===== config.mk =====
export PLATFORM = asap7
export DESIGN_NAME = prio_select_pipe
export DESIGN_NICKNAME = d
export VERILOG_FILES = /design/src/rtl/prio_select_pipe.sv
export SDC_FILE = /design/constraint.sdc
export NUM_CORES = 1
export LEC_CHECK = 0
export ABC_AREA = 1
export BUFFER_PORTS_ARGS = -buffer_cell BUFx2_ASAP7_75t_R
export CAP_MARGIN = 10
export CORE_MARGIN = 1
export CORE_UTILIZATION = 51
export CORNER = BC
export DETAILED_ROUTE_END_ITERATION = 10
export PLACE_DENSITY = 0.77
export SLEW_MARGIN = 20
export SYNTH_ARGS = -nofsm -noshare
export SYNTH_HDL_FRONTEND = slang
export SYNTH_SLANG_ARGS = --single-unit

===== constraint.sdc =====
# times in ps, capacitances in fF
create_clock -name clk -period 200 [get_ports clk]
set_clock_uncertainty 20 [all_clocks]
set_input_delay 20 -clock clk [delete_from_list [all_inputs] [get_ports clk]]
set_output_delay 20 -clock clk [all_outputs]
set_load 1 [all_outputs]

===== src/rtl/prio_select_pipe.sv =====
// prio_select_pipe
// Lowest-index (or rotating-priority) lane grant over M candidate words, with the
// prefix search split across STAGES register stages. Each stage resolves one
// contiguous segment of ceil(M/STAGES) lanes. It takes a 'found' carry from the
// previous stage, so a lane in a later segment can win only when no earlier
// segment already granted.
// The pipe stalls as a whole: every stage advances when the output is empty or
// being accepted, and holds otherwise. Bubbles are kept in place.
// Optional feature: define PRIO_SEL_ROUND_ROBIN_EN for rotating priority. Each
// beat samples the pointer when it is accepted, and the pointer moves past the
// granted lane on every output handshake that had a hit.
module prio_select_pipe #(
    parameter int M      = 8,
    parameter int N      = 16,
    parameter int STAGES = 2,
    localparam int IW    = $clog2(M)
) (
    input  logic            clk,
    input  logic            rst_n,
    input  logic            i_valid,
    output logic            i_ready,
    input  logic [M-1:0]    i_mask,
    input  logic [M*N-1:0]  i_chi,
    output logic            o_valid,
    input  logic            o_ready,
    output logic            o_hit,
    output logic [IW-1:0]   o_idx,
    output logic [N-1:0]    o_y,
    output logic [M-1:0]    o_mask_rem,
    output logic [M*N-1:0]  o_chi
);

    localparam int SEG = (M + STAGES - 1) / STAGES;
    localparam int L   = STAGES - 1;

    logic            adv;

    logic            v_q     [STAGES];
    logic            found_q [STAGES];
    logic [IW-1:0]   idx_q   [STAGES];
    logic [N-1:0]    y_q     [STAGES];
    logic [M-1:0]    mask_q  [STAGES];
    logic [M*N-1:0]  chi_q   [STAGES];

    // Stage inputs: stage 0 is fed from the port, and every later stage from the previous register.
    logic            found_in [STAGES];
    logic [IW-1:0]   idx_in   [STAGES];
    logic [N-1:0]    y_in     [STAGES];
    logic [M-1:0]    mask_in  [STAGES];
    logic [M*N-1:0]  chi_in   [STAGES];
    logic [IW-1:0]   ptr_in   [STAGES];

    logic            found_d  [STAGES];
    logic [IW-1:0]   idx_d    [STAGES];
    logic [N-1:0]    y_d      [STAGES];
    logic [M-1:0]    mask_d   [STAGES];

`ifdef PRIO_SEL_ROUND_ROBIN_EN
    logic [IW-1:0]   ptr;
    logic [IW-1:0]   ptr_q    [STAGES];
`endif

    assign adv        = !v_q[L] || o_ready;
    assign i_ready    = adv;
    assign o_valid    = v_q[L];
    assign o_hit      = found_q[L];
    assign o_idx      = idx_q[L];
    assign o_y        = y_q[L];
    assign o_mask_rem = mask_q[L];
    assign o_chi      = chi_q[L];

    // Route each stage's input: the port for stage 0, and the previous stage register otherwise.
    always_comb begin
        found_in[0] = 1'b0;
        idx_in[0]   = '0;
        y_in[0]     = '0;
        mask_in[0]  = i_mask;
        chi_in[0]   = i_chi;
`ifdef PRIO_SEL_ROUND_ROBIN_EN
        ptr_in[0]   = ptr;
`else
        ptr_in[0]   = '0;
`endif
        for (int s = 1; s < STAGES; s++) begin
            found_in[s] = found_q[s-1];
            idx_in[s]   = idx_q[s-1];
            y_in[s]     = y_q[s-1];
            mask_in[s]  = mask_q[s-1];
            chi_in[s]   = chi_q[s-1];
`ifdef PRIO_SEL_ROUND_ROBIN_EN
            ptr_in[s]   = ptr_q[s-1];
`else
            ptr_in[s]   = '0;
`endif
        end
    end

    // Per-stage segment search. Position j is the rotated priority slot, and it maps to lane (ptr + j) mod M.
    always_comb begin
        logic            f;
        logic [IW-1:0]   ix;
        logic [N-1:0]    yy;
        logic [M-1:0]    mk;
        int              lane;
        f    = 1'b0;
        ix   = '0;
        yy   = '0;
        mk   = '0;
        lane = 0;
        for (int s = 0; s < STAGES; s++) begin
            f  = found_in[s];
            ix = idx_in[s];
            yy = y_in[s];
            mk = mask_in[s];
            for (int j = 0; j < M; j++) begin
                if (j / SEG == s) begin
                    lane = (int'(ptr_in[s]) + j) % M;
                    for (int k = 0; k < M; k++) begin
                        if (k == lane && !f && mk[k]) begin
                            f     = 1'b1;
                            ix    = IW'(k);
                            yy    = chi_in[s][k*N +: N];
                            mk[k] = 1'b0;
                        end
                    end
                end
            end
            found_d[s] = f;
            idx_d[s]   = ix;
            y_d[s]     = yy;
            mask_d[s]  = mk;
        end
    end

    // Whole-pipe shift on adv. Reset clears every in-flight beat.
    always_ff @(posedge clk or negedge rst_n) begin
        if (!rst_n) begin
            for (int s = 0; s < STAGES; s++) begin
                v_q[s]     <= 1'b0;
                found_q[s] <= 1'b0;
                idx_q[s]   <= '0;
                y_q[s]     <= '0;
                mask_q[s]  <= '0;
                chi_q[s]   <= '0;
`ifdef PRIO_SEL_ROUND_ROBIN_EN
                ptr_q[s]   <= '0;
`endif
            end
        end else if (adv) begin
            v_q[0] <= i_valid;
            for (int s = 1; s < STAGES; s++) begin
                v_q[s] <= v_q[s-1];
            end
            for (int s = 0; s < STAGES; s++) begin
                found_q[s] <= found_d[s];
                idx_q[s]   <= idx_d[s];
                y_q[s]     <= y_d[s];
                mask_q[s]  <= mask_d[s];
                chi_q[s]   <= chi_in[s];
`ifdef PRIO_SEL_ROUND_ROBIN_EN
                ptr_q[s]   <= ptr_in[s];
`endif
            end
        end
    end

`ifdef PRIO_SEL_ROUND_ROBIN_EN
    // Move the priority start just past the lane granted in the beat being handed off.
    always_ff @(posedge clk or negedge rst_n) begin
        if (!rst_n) begin
            ptr <= '0;
        end else if (v_q[L] && o_ready && found_q[L]) begin
            ptr <= IW'((int'(idx_q[L]) + 1) % M);
        end
    end
`endif

endmodule

==> metrics.md, run 1 <==
| Metric | Value |
|---|---|
| Wire length per cell | `2.48 microns` |
| Drt drc | `0` |
| Worst Path Required | `241 ps` |
| Std cell rows | `75` |
| IO Pins | `298` |
| M4 usage in global routing | `4.72%` |
| Post-route setup slack | `-31.1 ps` |
| Fillers | `1407` |
| Storage element area | `118 sq um` |
| Mapped Cells | `1431` |
| Maximum VDD drop | `8050 uV` |
| CTS tree | `done` |
| CP startpoint | `o_valid` |
| Rel. slew slack | `27.9%` |
| Synth warn | `1` |
| Die area | `502 sq um` |
| Antenna Nets Post-Route | `0` |
| Worst setup SP type | `flop` |
| IO buf count | `296` |
| Via Count | `21200` |
| Via-per-instance ratio | `6.76` |
| Largest net degree at the start of global routing | `58` |
| Global-route usage over all layers | `14.5%` |
| Clock latency on the worst-skew pair | `76 ps` |
| GR Overflow Total | `0` |
| Period utilisation layout | `116%` |
| TritonCTS Sinks | `311` |
| Maxcap violations | `0` |
| Hold Path Class | `in2async` |
| Count of cell types in the netlist | `28` |
| Max Slew Vio Count | `0` |
| Cell area after synthesis | `212 sq um` |
| Nets | `3099` |
| Multi-input logic area | `81.2 sq um` |
| Total core area | `412 sq um` |
| GR Layer Usage M3 | `30.1%` |
| Status | `finished, violations left` |
| Post-Place Worst Slack | `-2.12 ps` |
| HPWL after DPL | `3970 microns` |
| Min Tclk post-route | `231 ps` |
| Die span in x | `22.4 microns` |
| TritonCTS Buffers | `37` |
| Worst-margin pin slew | `231 ps` |
| Share of cells above drive strength 1 | `47.7%` |
| GR peak layer | `M2` |
| Synth Register Bits | `311` |
| Post-synthesis sequential area ratio | `55.5%` |
| CP Max Fanout | `57` |
| RSZ-0062 raised after global routing | `yes` |
| Lkg Pwr | `0.169 uW` |
| Final wirelength | `7790 microns` |
| PwrDens | `22100 nW/um^2` |
| Final setup fails | `145` |
| Utilization after layout | `82.4%` |
| Drt first pass iters | `6` |
| CP arrival | `272 ps` |
| Final design area excluding fillers | `340 sq um` |
| Initial Util | `51.5%` |
| Vias in the first global route | `16800` |
| Clock buffer depth | `3` |
| First-pass GRT wire length | `9220 microns` |
| Failing checks | `negative setup slack` |
| Final Hold Vio Count | `0` |
| Antenna Cells | `0` |
| Drt initial violations | `452` |
| Synthesized area per cell | `0.148 sq um` |
| Layout area overhead | `59.8%` |
| Clk slew on worst S/H paths | `12 ps` |
| Commonest non-fill, non-tap cell in the layout | `BUFx2` |
| Worst r2r src | `o_valid` |
| Crit. End Element | `flop` |
| Crit Path Class | `reg2reg` |
| Pwr Total | `7500 uW` |
| M2 usage | `32.2%` |
| Highest-count cells in the layout ignoring fill and taps | `1142 x BUFx2, 311 x DFFASRHQNx1, 311 x TIEHIx1` |
| Achievable Freq | `4330 MHz` |
| H-tree levels | `2` |
| DP Area | `254 sq um` |
| CTS Root Cell | `BUFx4` |
| Die height | `22.4 microns` |
| Final Hold Slack | `3.34 ps` |
| GP Congestion | `0.603` |
## worst max-delay path, stage by stage (launching register included)
cell and delay (ps):
DFFASRHQNx1 49, NOR2x2 14, INVx4 8, BUFx4f 20, BUFx24 24, OAI21x1 22, AOI21x1 11, AOI21x1 10
## final cells by class
type                       instances  share of cell area, %
sequential                       311                   34.7
tap                              150                   1.29
multi-input combinational        843                   23.9
timing repair buffer            1264                   30.5
tie                              312                   4.02
inverter                         190                   2.48
clock buffer                      64                   3.01
clock inverter                     3                 0.0644
## cell usage after synthesis (all sizes together)
master | instances | area, sq um
AOI21 | 77 | 8.98
TIELO | 1 | 0.0437
OAI21 | 19 | 2.22
AO32 | 3 | 0.350
AO22 | 9 | 1.18
BUF | 86 | 6.78
DFFASRHQN | 311 | 118
NAND2 | 115 | 10.6
TIEHI | 1 | 0.0437
NOR3 | 1 | 0.292
NOR2 | 270 | 23.9
AO21 | 278 | 24.3
OAI22 | 1 | 0.146
AND3 | 5 | 0.437
AND2 | 51 | 4.46
OA21 | 2 | 0.204
AOI221 | 7 | 1.43
AOI22 | 2 | 0.292
NAND3 | 2 | 0.452
INV | 190 | 8.37
## per-layer routing
metal	wire length, microns	share of wire [%]
M2	2120	27
M3	4070	52
M4	1170	15
M5	422	5.4
M6	5	0.064
M7	2	0.026
## final timing paths
| check | endpoint | slack (ps) | cells after the start |
|---|---|---|---|
| max in group asynchronous | o_chi[88] | 43 | 6 |
| setup / recovery | o_y[14] | -31 | 7 |
| hold / removal | o_chi[121] | 3 | 5 |
| min in group clk | y_in[11] | 4 | 8 |
| hold reg to reg | o_valid | 19 | 1 |
| setup reg to reg | o_y[14] | -31 | 7 |
## cells by family after synthesis
| kind of cell | count (synthesis) | synth area share, % |
|---|---|---|
| buf+inv | 276 | 7.13 |
| simple gates | 444 | 18.9 |
| compound gates | 398 | 18.4 |
| other cells | 2 | 0.0412 |
| flops | 311 | 55.5 |
## per-stage QoR
stage | setup TNS, ps | instances
global route | -1247 | 3137
global placement | 0 | 2168
CTS | -22.1 | 2709
detailed placement | -3.99 | 2168
finish | -1053 | 3137
floorplan | -89.5 | 1741
## flip-flops by register name, indices dropped and copies added (netlist names)
name	count
chi_in	128
o_chi	128
o_y	16
y_in	16
mask_in	7
o_mask_rem	7
o_idx	3
idx_in	2
found_in	1
o_hit	1
o_valid	1
v_q	1
## where the power goes
part           total (uW)  leakage, uW  switching [uW]  internal, uW
sequential           2780       0.0362             305          2480
clock                2200      0.00893             901          1300
combinational        2520        0.124            1250          1270
total                7500        0.169            2450          5040
## what timing repair did
action,in CTS,in global routing
resized for setup,22,120
hold buffers,454,381
endpoints found under the setup margin,16,154
pin swaps,4,10
hold endpoints to repair,478,114
setup buffers,15,25
gates cloned,5,22
Power figures use the tool's default switching activity.
==> run 2: changes to the inputs <==
CORE_UTILIZATION = 55   (was 51)
HOLD_SLACK_MARGIN = 12.0   (was not set)
PLACE_DENSITY = 0.79   (was 0.77)
clock period = 260 ps   (was 200 ps; I/O delays follow)
==> metrics.md, run 2 (synthesis gave the netlist of run 1 again) <==
| Metric | Value |
|---|---|
| Worst setup SP type | `flop` |
| Fillers | `1292 (-8.2%)` |
| Period utilisation layout | `99.7%` |
| Total core area | `381 sq um (-7.6%)` |
| Rel. slew slack | `8.05% (-20 points)` |
| Hold Path Class | `in2reg` |
| Drt drc | `0 (unchanged)` |
| Final wirelength | `7400 microns (-4.9%)` |
| GR Overflow Total | `0 (unchanged)` |
| Vias in the first global route | `16200 (-3.6%)` |
| DP Area | `250 sq um (-1.7%)` |
| Maximum VDD drop | `7050 uV (-12%)` |
| IO buf count | `296 (unchanged)` |
| Slowest cell delay on critical path | `50 ps (+2 ps)` |
| Via-per-instance ratio | `6.75 (-0.13%)` |
| Die span in x | `21.7 microns (-3.4%)` |
| Share of cells above drive strength 1 | `46.0% (-1.7 points)` |
| Final Hold Vio Count | `0 (unchanged)` |
| Die height | `21.7 microns (-3.4%)` |
| Clk slew on worst S/H paths | `14 ps (+2 ps)` |
| CP Cell Sequence | `NOR2x2 -> INVx3 -> BUFx6f -> BUFx2` |
| First-pass GRT wire length | `8640 microns (-6.2%)` |
| Clock latency on the worst-skew pair | `75 ps (about the same)` |
| Initial Util | `55.8% (+4.2 points)` |
| IO Pins | `298 (unchanged)` |
| Crit. End Element | `primary output` |
| Final setup fails | `0 (-100%)` |
| Pwr Total | `5430 uW (-28%)` |
| Die area | `469 sq um (-6.6%)` |
| PwrDens | `16800 nW/um^2 (-24%)` |
| CP startpoint | `o_valid` |
| Max Slew Vio Count | `0 (unchanged)` |
| CTS Root Cell | `BUFx4` |
| Largest net degree at the start of global routing | `103 (+78%)` |
| CTS tree | `done` |
| Drt first pass iters | `4 (-2)` |
| Global-route usage over all layers | `14.7% (+0.21 points)` |
| HPWL after DPL | `3750 microns (-5.7%)` |
| Min-delay src | `i_chi[126]` |
| GP Congestion | `0.590 (-2.2%)` |
| Drt initial violations | `567 (+25%)` |
| H-tree levels | `2 (unchanged)` |
| CP arrival | `213 ps (-59 ps)` |
| Slowest cell on the critical path | `DFFASRHQNx1` |
| TritonCTS Buffers | `36 (-2.7%)` |
| TritonCTS Sinks | `311 (unchanged)` |
| Worst-margin pin slew | `294 ps (+63.4 ps)` |
| Highest-count cells in the layout ignoring fill and taps | `1187 x BUFx2, 311 x DFFASRHQNx1, 311 x TIEHIx1` |
| Crit Path Class | `reg2out` |
| Status | `finished clean` |
| Std cell rows | `72 (-4.0%)` |
| Antenna Cells | `0 (unchanged)` |
| Antenna Nets Post-Route | `0 (unchanged)` |
| Commonest non-fill, non-tap cell in the layout | `BUFx2` |
| Min Tclk post-route | `259 ps` |
| Layout area overhead | `51.9%` |
| Via Count | `20800 (-2.2%)` |
| CP Max Fanout | `25 (-56%)` |
| Clock buffer depth | `3 (unchanged)` |
| Maxcap violations | `0 (unchanged)` |
| Final design area excluding fillers | `323 sq um (-4.9%)` |
| Worst Path Required | `214 ps (-27 ps)` |
| Lkg Pwr | `0.149 uW (-12%)` |
| Worst r2r src | `o_valid` |
| Achievable Freq | `3860 MHz` |
| Nets | `3047 (-1.7%)` |
| Wire length per cell | `2.41 microns (-3.0%)` |
[run 2: changes by cell type in the layout (fill, tap and decap cells not counted), moves of 18 or more]
cell     previous run  this run
BUFx2            1142      1187
NOR2x2             24         6
BUFx12f            28         0
BUFx3              41        20
NOR2x1            246       264
BUFx6f             49        18
[run 2: where the power goes]
part           switching [uW]  leakage [uW]  internal [uW]  total, uW
Clock                     665       0.00721            812       1480
Sequential                227        0.0362           1900       2130
Combinational             928         0.105            898       1830
[run 2: what timing repair did]
item	in CTS	in global routing
setup endpoints to repair	1	0
hold buffers	441	439
setup buffers	1	0
hold endpoints to repair	485	163
[run 2: final cells by class]
type / instances / area [sq um] / share of cell area, %
well taps: 144 / 4.20 / 1.30
clock buffers: 58 / 8.51 / 2.64
multi-input cells: 842 / 79.4 / 24.6
tie cells: 312 / 13.6 / 4.23
clock inverters: 2 / 0.146 / 0.0452
repair buffers: 1214 / 90.6 / 28.1
flip-flops and latches: 311 / 118 / 36.5
inverters: 190 / 8.40 / 2.60
[run 2: path summary, 6_finish.rpt]
| kind | end | slack (ps) | depth (start not counted) |
|---|---|---|---|
| max | i_ready | 0.9 | 4 |
| max reg2reg | y_in[2] | 11 | 6 |
| min | chi_in[126] | 16 | 8 |
| min in group asynchronous | o_chi[18] | 28 | 8 |
| min reg2reg | o_valid | 20 | 1 |
| max in group asynchronous | chi_in[48] | 82 | 8 |
[run 2: layer usage]
layer | wire (microns) | share of wire, % | vias to the layer above | global-route usage (%)
M2 | 1870 | 25 | 10800 | 33.4
M5 | 387 | 5.2 | 5 | 3.42
M7 | 5 | 0.068 | - | 0
M1 | - | - | 7111 | -
M3 | 3920 | 53 | 2458 | 30.1
M6 | 0 | 0 | 5 | 0
M4 | 1220 | 16 | 386 | 5.52
[run 2: through the flow]
step	util [%]	setup TNS (ps)	hold WS [ps]	worst slack, ps	std cells
after detailed placement	65.5	0	10.9	36.6	2132
final	84.7	0	16.3	0.862	3073
after CTS	76.3	0	-52.1	9.51	2634
after global placement	65.5	0	9.59	40.3	2132
after global routing	84.7	-0.435	13.5	-0.355	3073
after floorplan	-	0	-10.9	48.3	1741
[run 2: worst max-delay path, delay by kind of cell (launching register included)]
family | cells | cell delay [ps]
flip-flops | 1 | 50
AND/OR/NAND/NOR | 1 | 16
buffers and inverters | 3 | 58
==> run 3: changes to the inputs <==
GPL_TIMING_DRIVEN = 0   (was not set)
==> metrics.md, run 3 (synthesis gave the netlist of run 1 again) <==
| Metric | Value |
|---|---|
| Final Hold Slack | `16.3 ps (+0.0685 ps)` |
| PwrDens | `16900 nW/um^2 (+0.60%)` |
| Multi-input logic area | `79.3 sq um (about the same)` |
| RR Endpoint | `y_in[7]` |
| CP Cell Sequence | `NOR2x1 -> INVx1 -> BUFx3 -> BUFx2` |
| Antenna Cells | `0 (unchanged)` |
| Rel. slew slack | `40.3% (+32 points)` |
| CP arrival | `208 ps (-5 ps)` |
| Share of cells above drive strength 1 | `46.7% (+0.70 points)` |
| R2R depth | `8 (+2)` |
| Lkg Pwr | `0.151 uW (+1.6%)` |
| H-tree levels | `2 (unchanged)` |
| Drt drc | `0 (unchanged)` |
| CP Max Fanout | `19 (-24%)` |
| First-pass GRT wire length | `8980 microns (+3.9%)` |
| Drt initial violations | `632 (+11%)` |
| IO Pins | `298 (unchanged)` |
| Post-Place Cells | `2183 (+2.4%)` |
| Total core area | `381 sq um (unchanged)` |
| Crit Path Class | `reg2out` |
| Achievable Freq | `3940 MHz (+2.0%)` |
| Fillers | `1281 (-0.85%)` |
| Setup slack, reg-to-reg | `18 ps (+7 ps)` |
| Utilization after layout | `85.5% (+0.83 points)` |
| Worst r2r src | `o_valid` |
| Final setup fails | `0 (unchanged)` |
| Via-per-instance ratio | `6.91 (+2.3%)` |
| Final design area excluding fillers | `326 sq um (+0.98%)` |
| Antenna Nets Post-Route | `0 (unchanged)` |
| CTS Root Cell | `BUFx4` |
| Std cell rows | `72 (unchanged)` |
| Maximum VDD drop | `6400 uV (-9.2%)` |
| Global-route usage over all layers | `15.4% (+0.67 points)` |
| IO buf count | `295 (-0.34%)` |
| GR Overflow Total | `0 (unchanged)` |
| Initial Util | `55.8% (unchanged)` |
| Final setup TNS | `0 ps (unchanged)` |
| Slowest cell delay on critical path | `46 ps (-4 ps)` |
| Die height | `21.7 microns (unchanged)` |
| Final wirelength | `7960 microns (+7.5%)` |
| Layout area overhead | `53.4%` |
| Postcts setup bufs | `0 (-1)` |
| Highest-count cells in the layout ignoring fill and taps | `1248 x BUFx2, 311 x DFFASRHQNx1, 311 x TIEHIx1` |
| Clock buffer depth | `3 (unchanged)` |
| Nets | `3091 (+1.4%)` |
| Commonest non-fill, non-tap cell in the layout | `BUFx2` |
| Clock latency on the worst-skew pair | `76 ps (about the same)` |
| TritonCTS Buffers | `36 (unchanged)` |
| CTS tree | `done` |
| Maxcap violations | `0 (unchanged)` |
| DP Area | `253 sq um (+1.2%)` |
| Max Slew Vio Count | `0 (unchanged)` |
| Min-delay src | `i_chi[104]` |
| Die span in x | `21.7 microns (unchanged)` |
| Worst hold path depth | `8 (unchanged)` |
| Via Count | `21500 (+3.7%)` |
| Status | `finished clean` |
| Hold Path Class | `in2reg` |
| HPWL after DPL | `4100 microns (+9.4%)` |
| Worst Path Required | `214 ps (about the same)` |
| Crit. End Element | `primary output` |
| Drt first pass iters | `4 (unchanged)` |
| Post-Layout Cell Count | `3115 (+1.4%)` |
| Largest net degree at the start of global routing | `89 (-14%)` |
| Worst-margin pin slew | `191 ps (-103 ps)` |
| TritonCTS Sinks | `311 (unchanged)` |
| Slowest cell on the critical path | `DFFASRHQNx1` |
| Min Tclk post-route | `254 ps (-5.14 ps)` |
| Vias in the first global route | `16700 (+2.8%)` |
| Storage element area | `118 sq um (unchanged)` |
| GP Congestion | `0.592 (+0.37%)` |
| Final Hold Vio Count | `0 (unchanged)` |
| Period utilisation layout | `97.7% (-2.0 points)` |
| Worst setup SP type | `flop` |
| Die area | `469 sq um (unchanged)` |
| Hold EP | `chi_in[104]` |
| Wire length per cell | `2.55 microns (+6.0%)` |
| Clk slew on worst S/H paths | `14 ps (about the same)` |
run 3: repair_timing:
action	in CTS	in global routing
endpoints found under the hold margin	345	219
gates resized for setup	1	0
hold buffers	451	422
setup endpoints to repair	1	0
run 3: stage by stage:
step | total power (uW) | setup slack [ps]
floorplan | 3060 | 48.3
finish | 5520 | 6.01
global placement | 3530 | -181
global route | 5610 | -1.49
detailed placement | 3530 | 31.1
CTS | 5200 | 6.59
run 3: layout make-up:
type / instances / area share, %
clock buffer: 57 / 2.71
buffer: 85 / 2.06
timing repair buffer: 1173 / 26.7
tap: 144 / 1.29
clock inverter: 1 / 0.0224
multi-input combinational: 842 / 24.3
tie: 312 / 4.19
inverter: 190 / 2.57
sequential: 311 / 36.2
run 3: how the worst max path moves through the flow:
| stage | start | slack (ps) | endpoint | depth (start not counted) |
|---|---|---|---|---|
| 2_1_floorplan | mask_in[4] | 48 | o_y[5] | 8 |
| 3_3_place_gp | rst_n | -181 | o_chi[111] | 1 |
| 3_5_place_dp | mask_in[4] | 31 | o_y[5] | 8 |
| 4_1_cts | o_valid | 7 | i_ready | 4 |
| 5_1_grt | o_valid | -1 | i_ready | 4 |
| 6_report | o_valid | 6 | i_ready | 4 |
run 3: metal layers:
layer	wire length, microns	track usage, %	vias up
M5	567	4.28	14
M1	-	-	7197
M2	2010	35.1	11100
M3	4040	30.8	2741
M4	1320	5.79	495
M6	12	0	2
M7	3	0	-
run 3: power breakdown:
group	internal, uW	leakage (uW)	total (uW)	switching (uW)
Clock	855	0.00756	1530	671
Combinational	901	0.108	1860	962
Sequential	1900	0.0362	2130	226
Total	3660	0.151	5520	1860
run 3: critical path: cells and delay by family (launching register included):
kind / cells / cell delay [ps]
AND/OR/NAND/NOR: 1 / 14
flip-flops: 1 / 46
buffers and inverters: 3 / 74
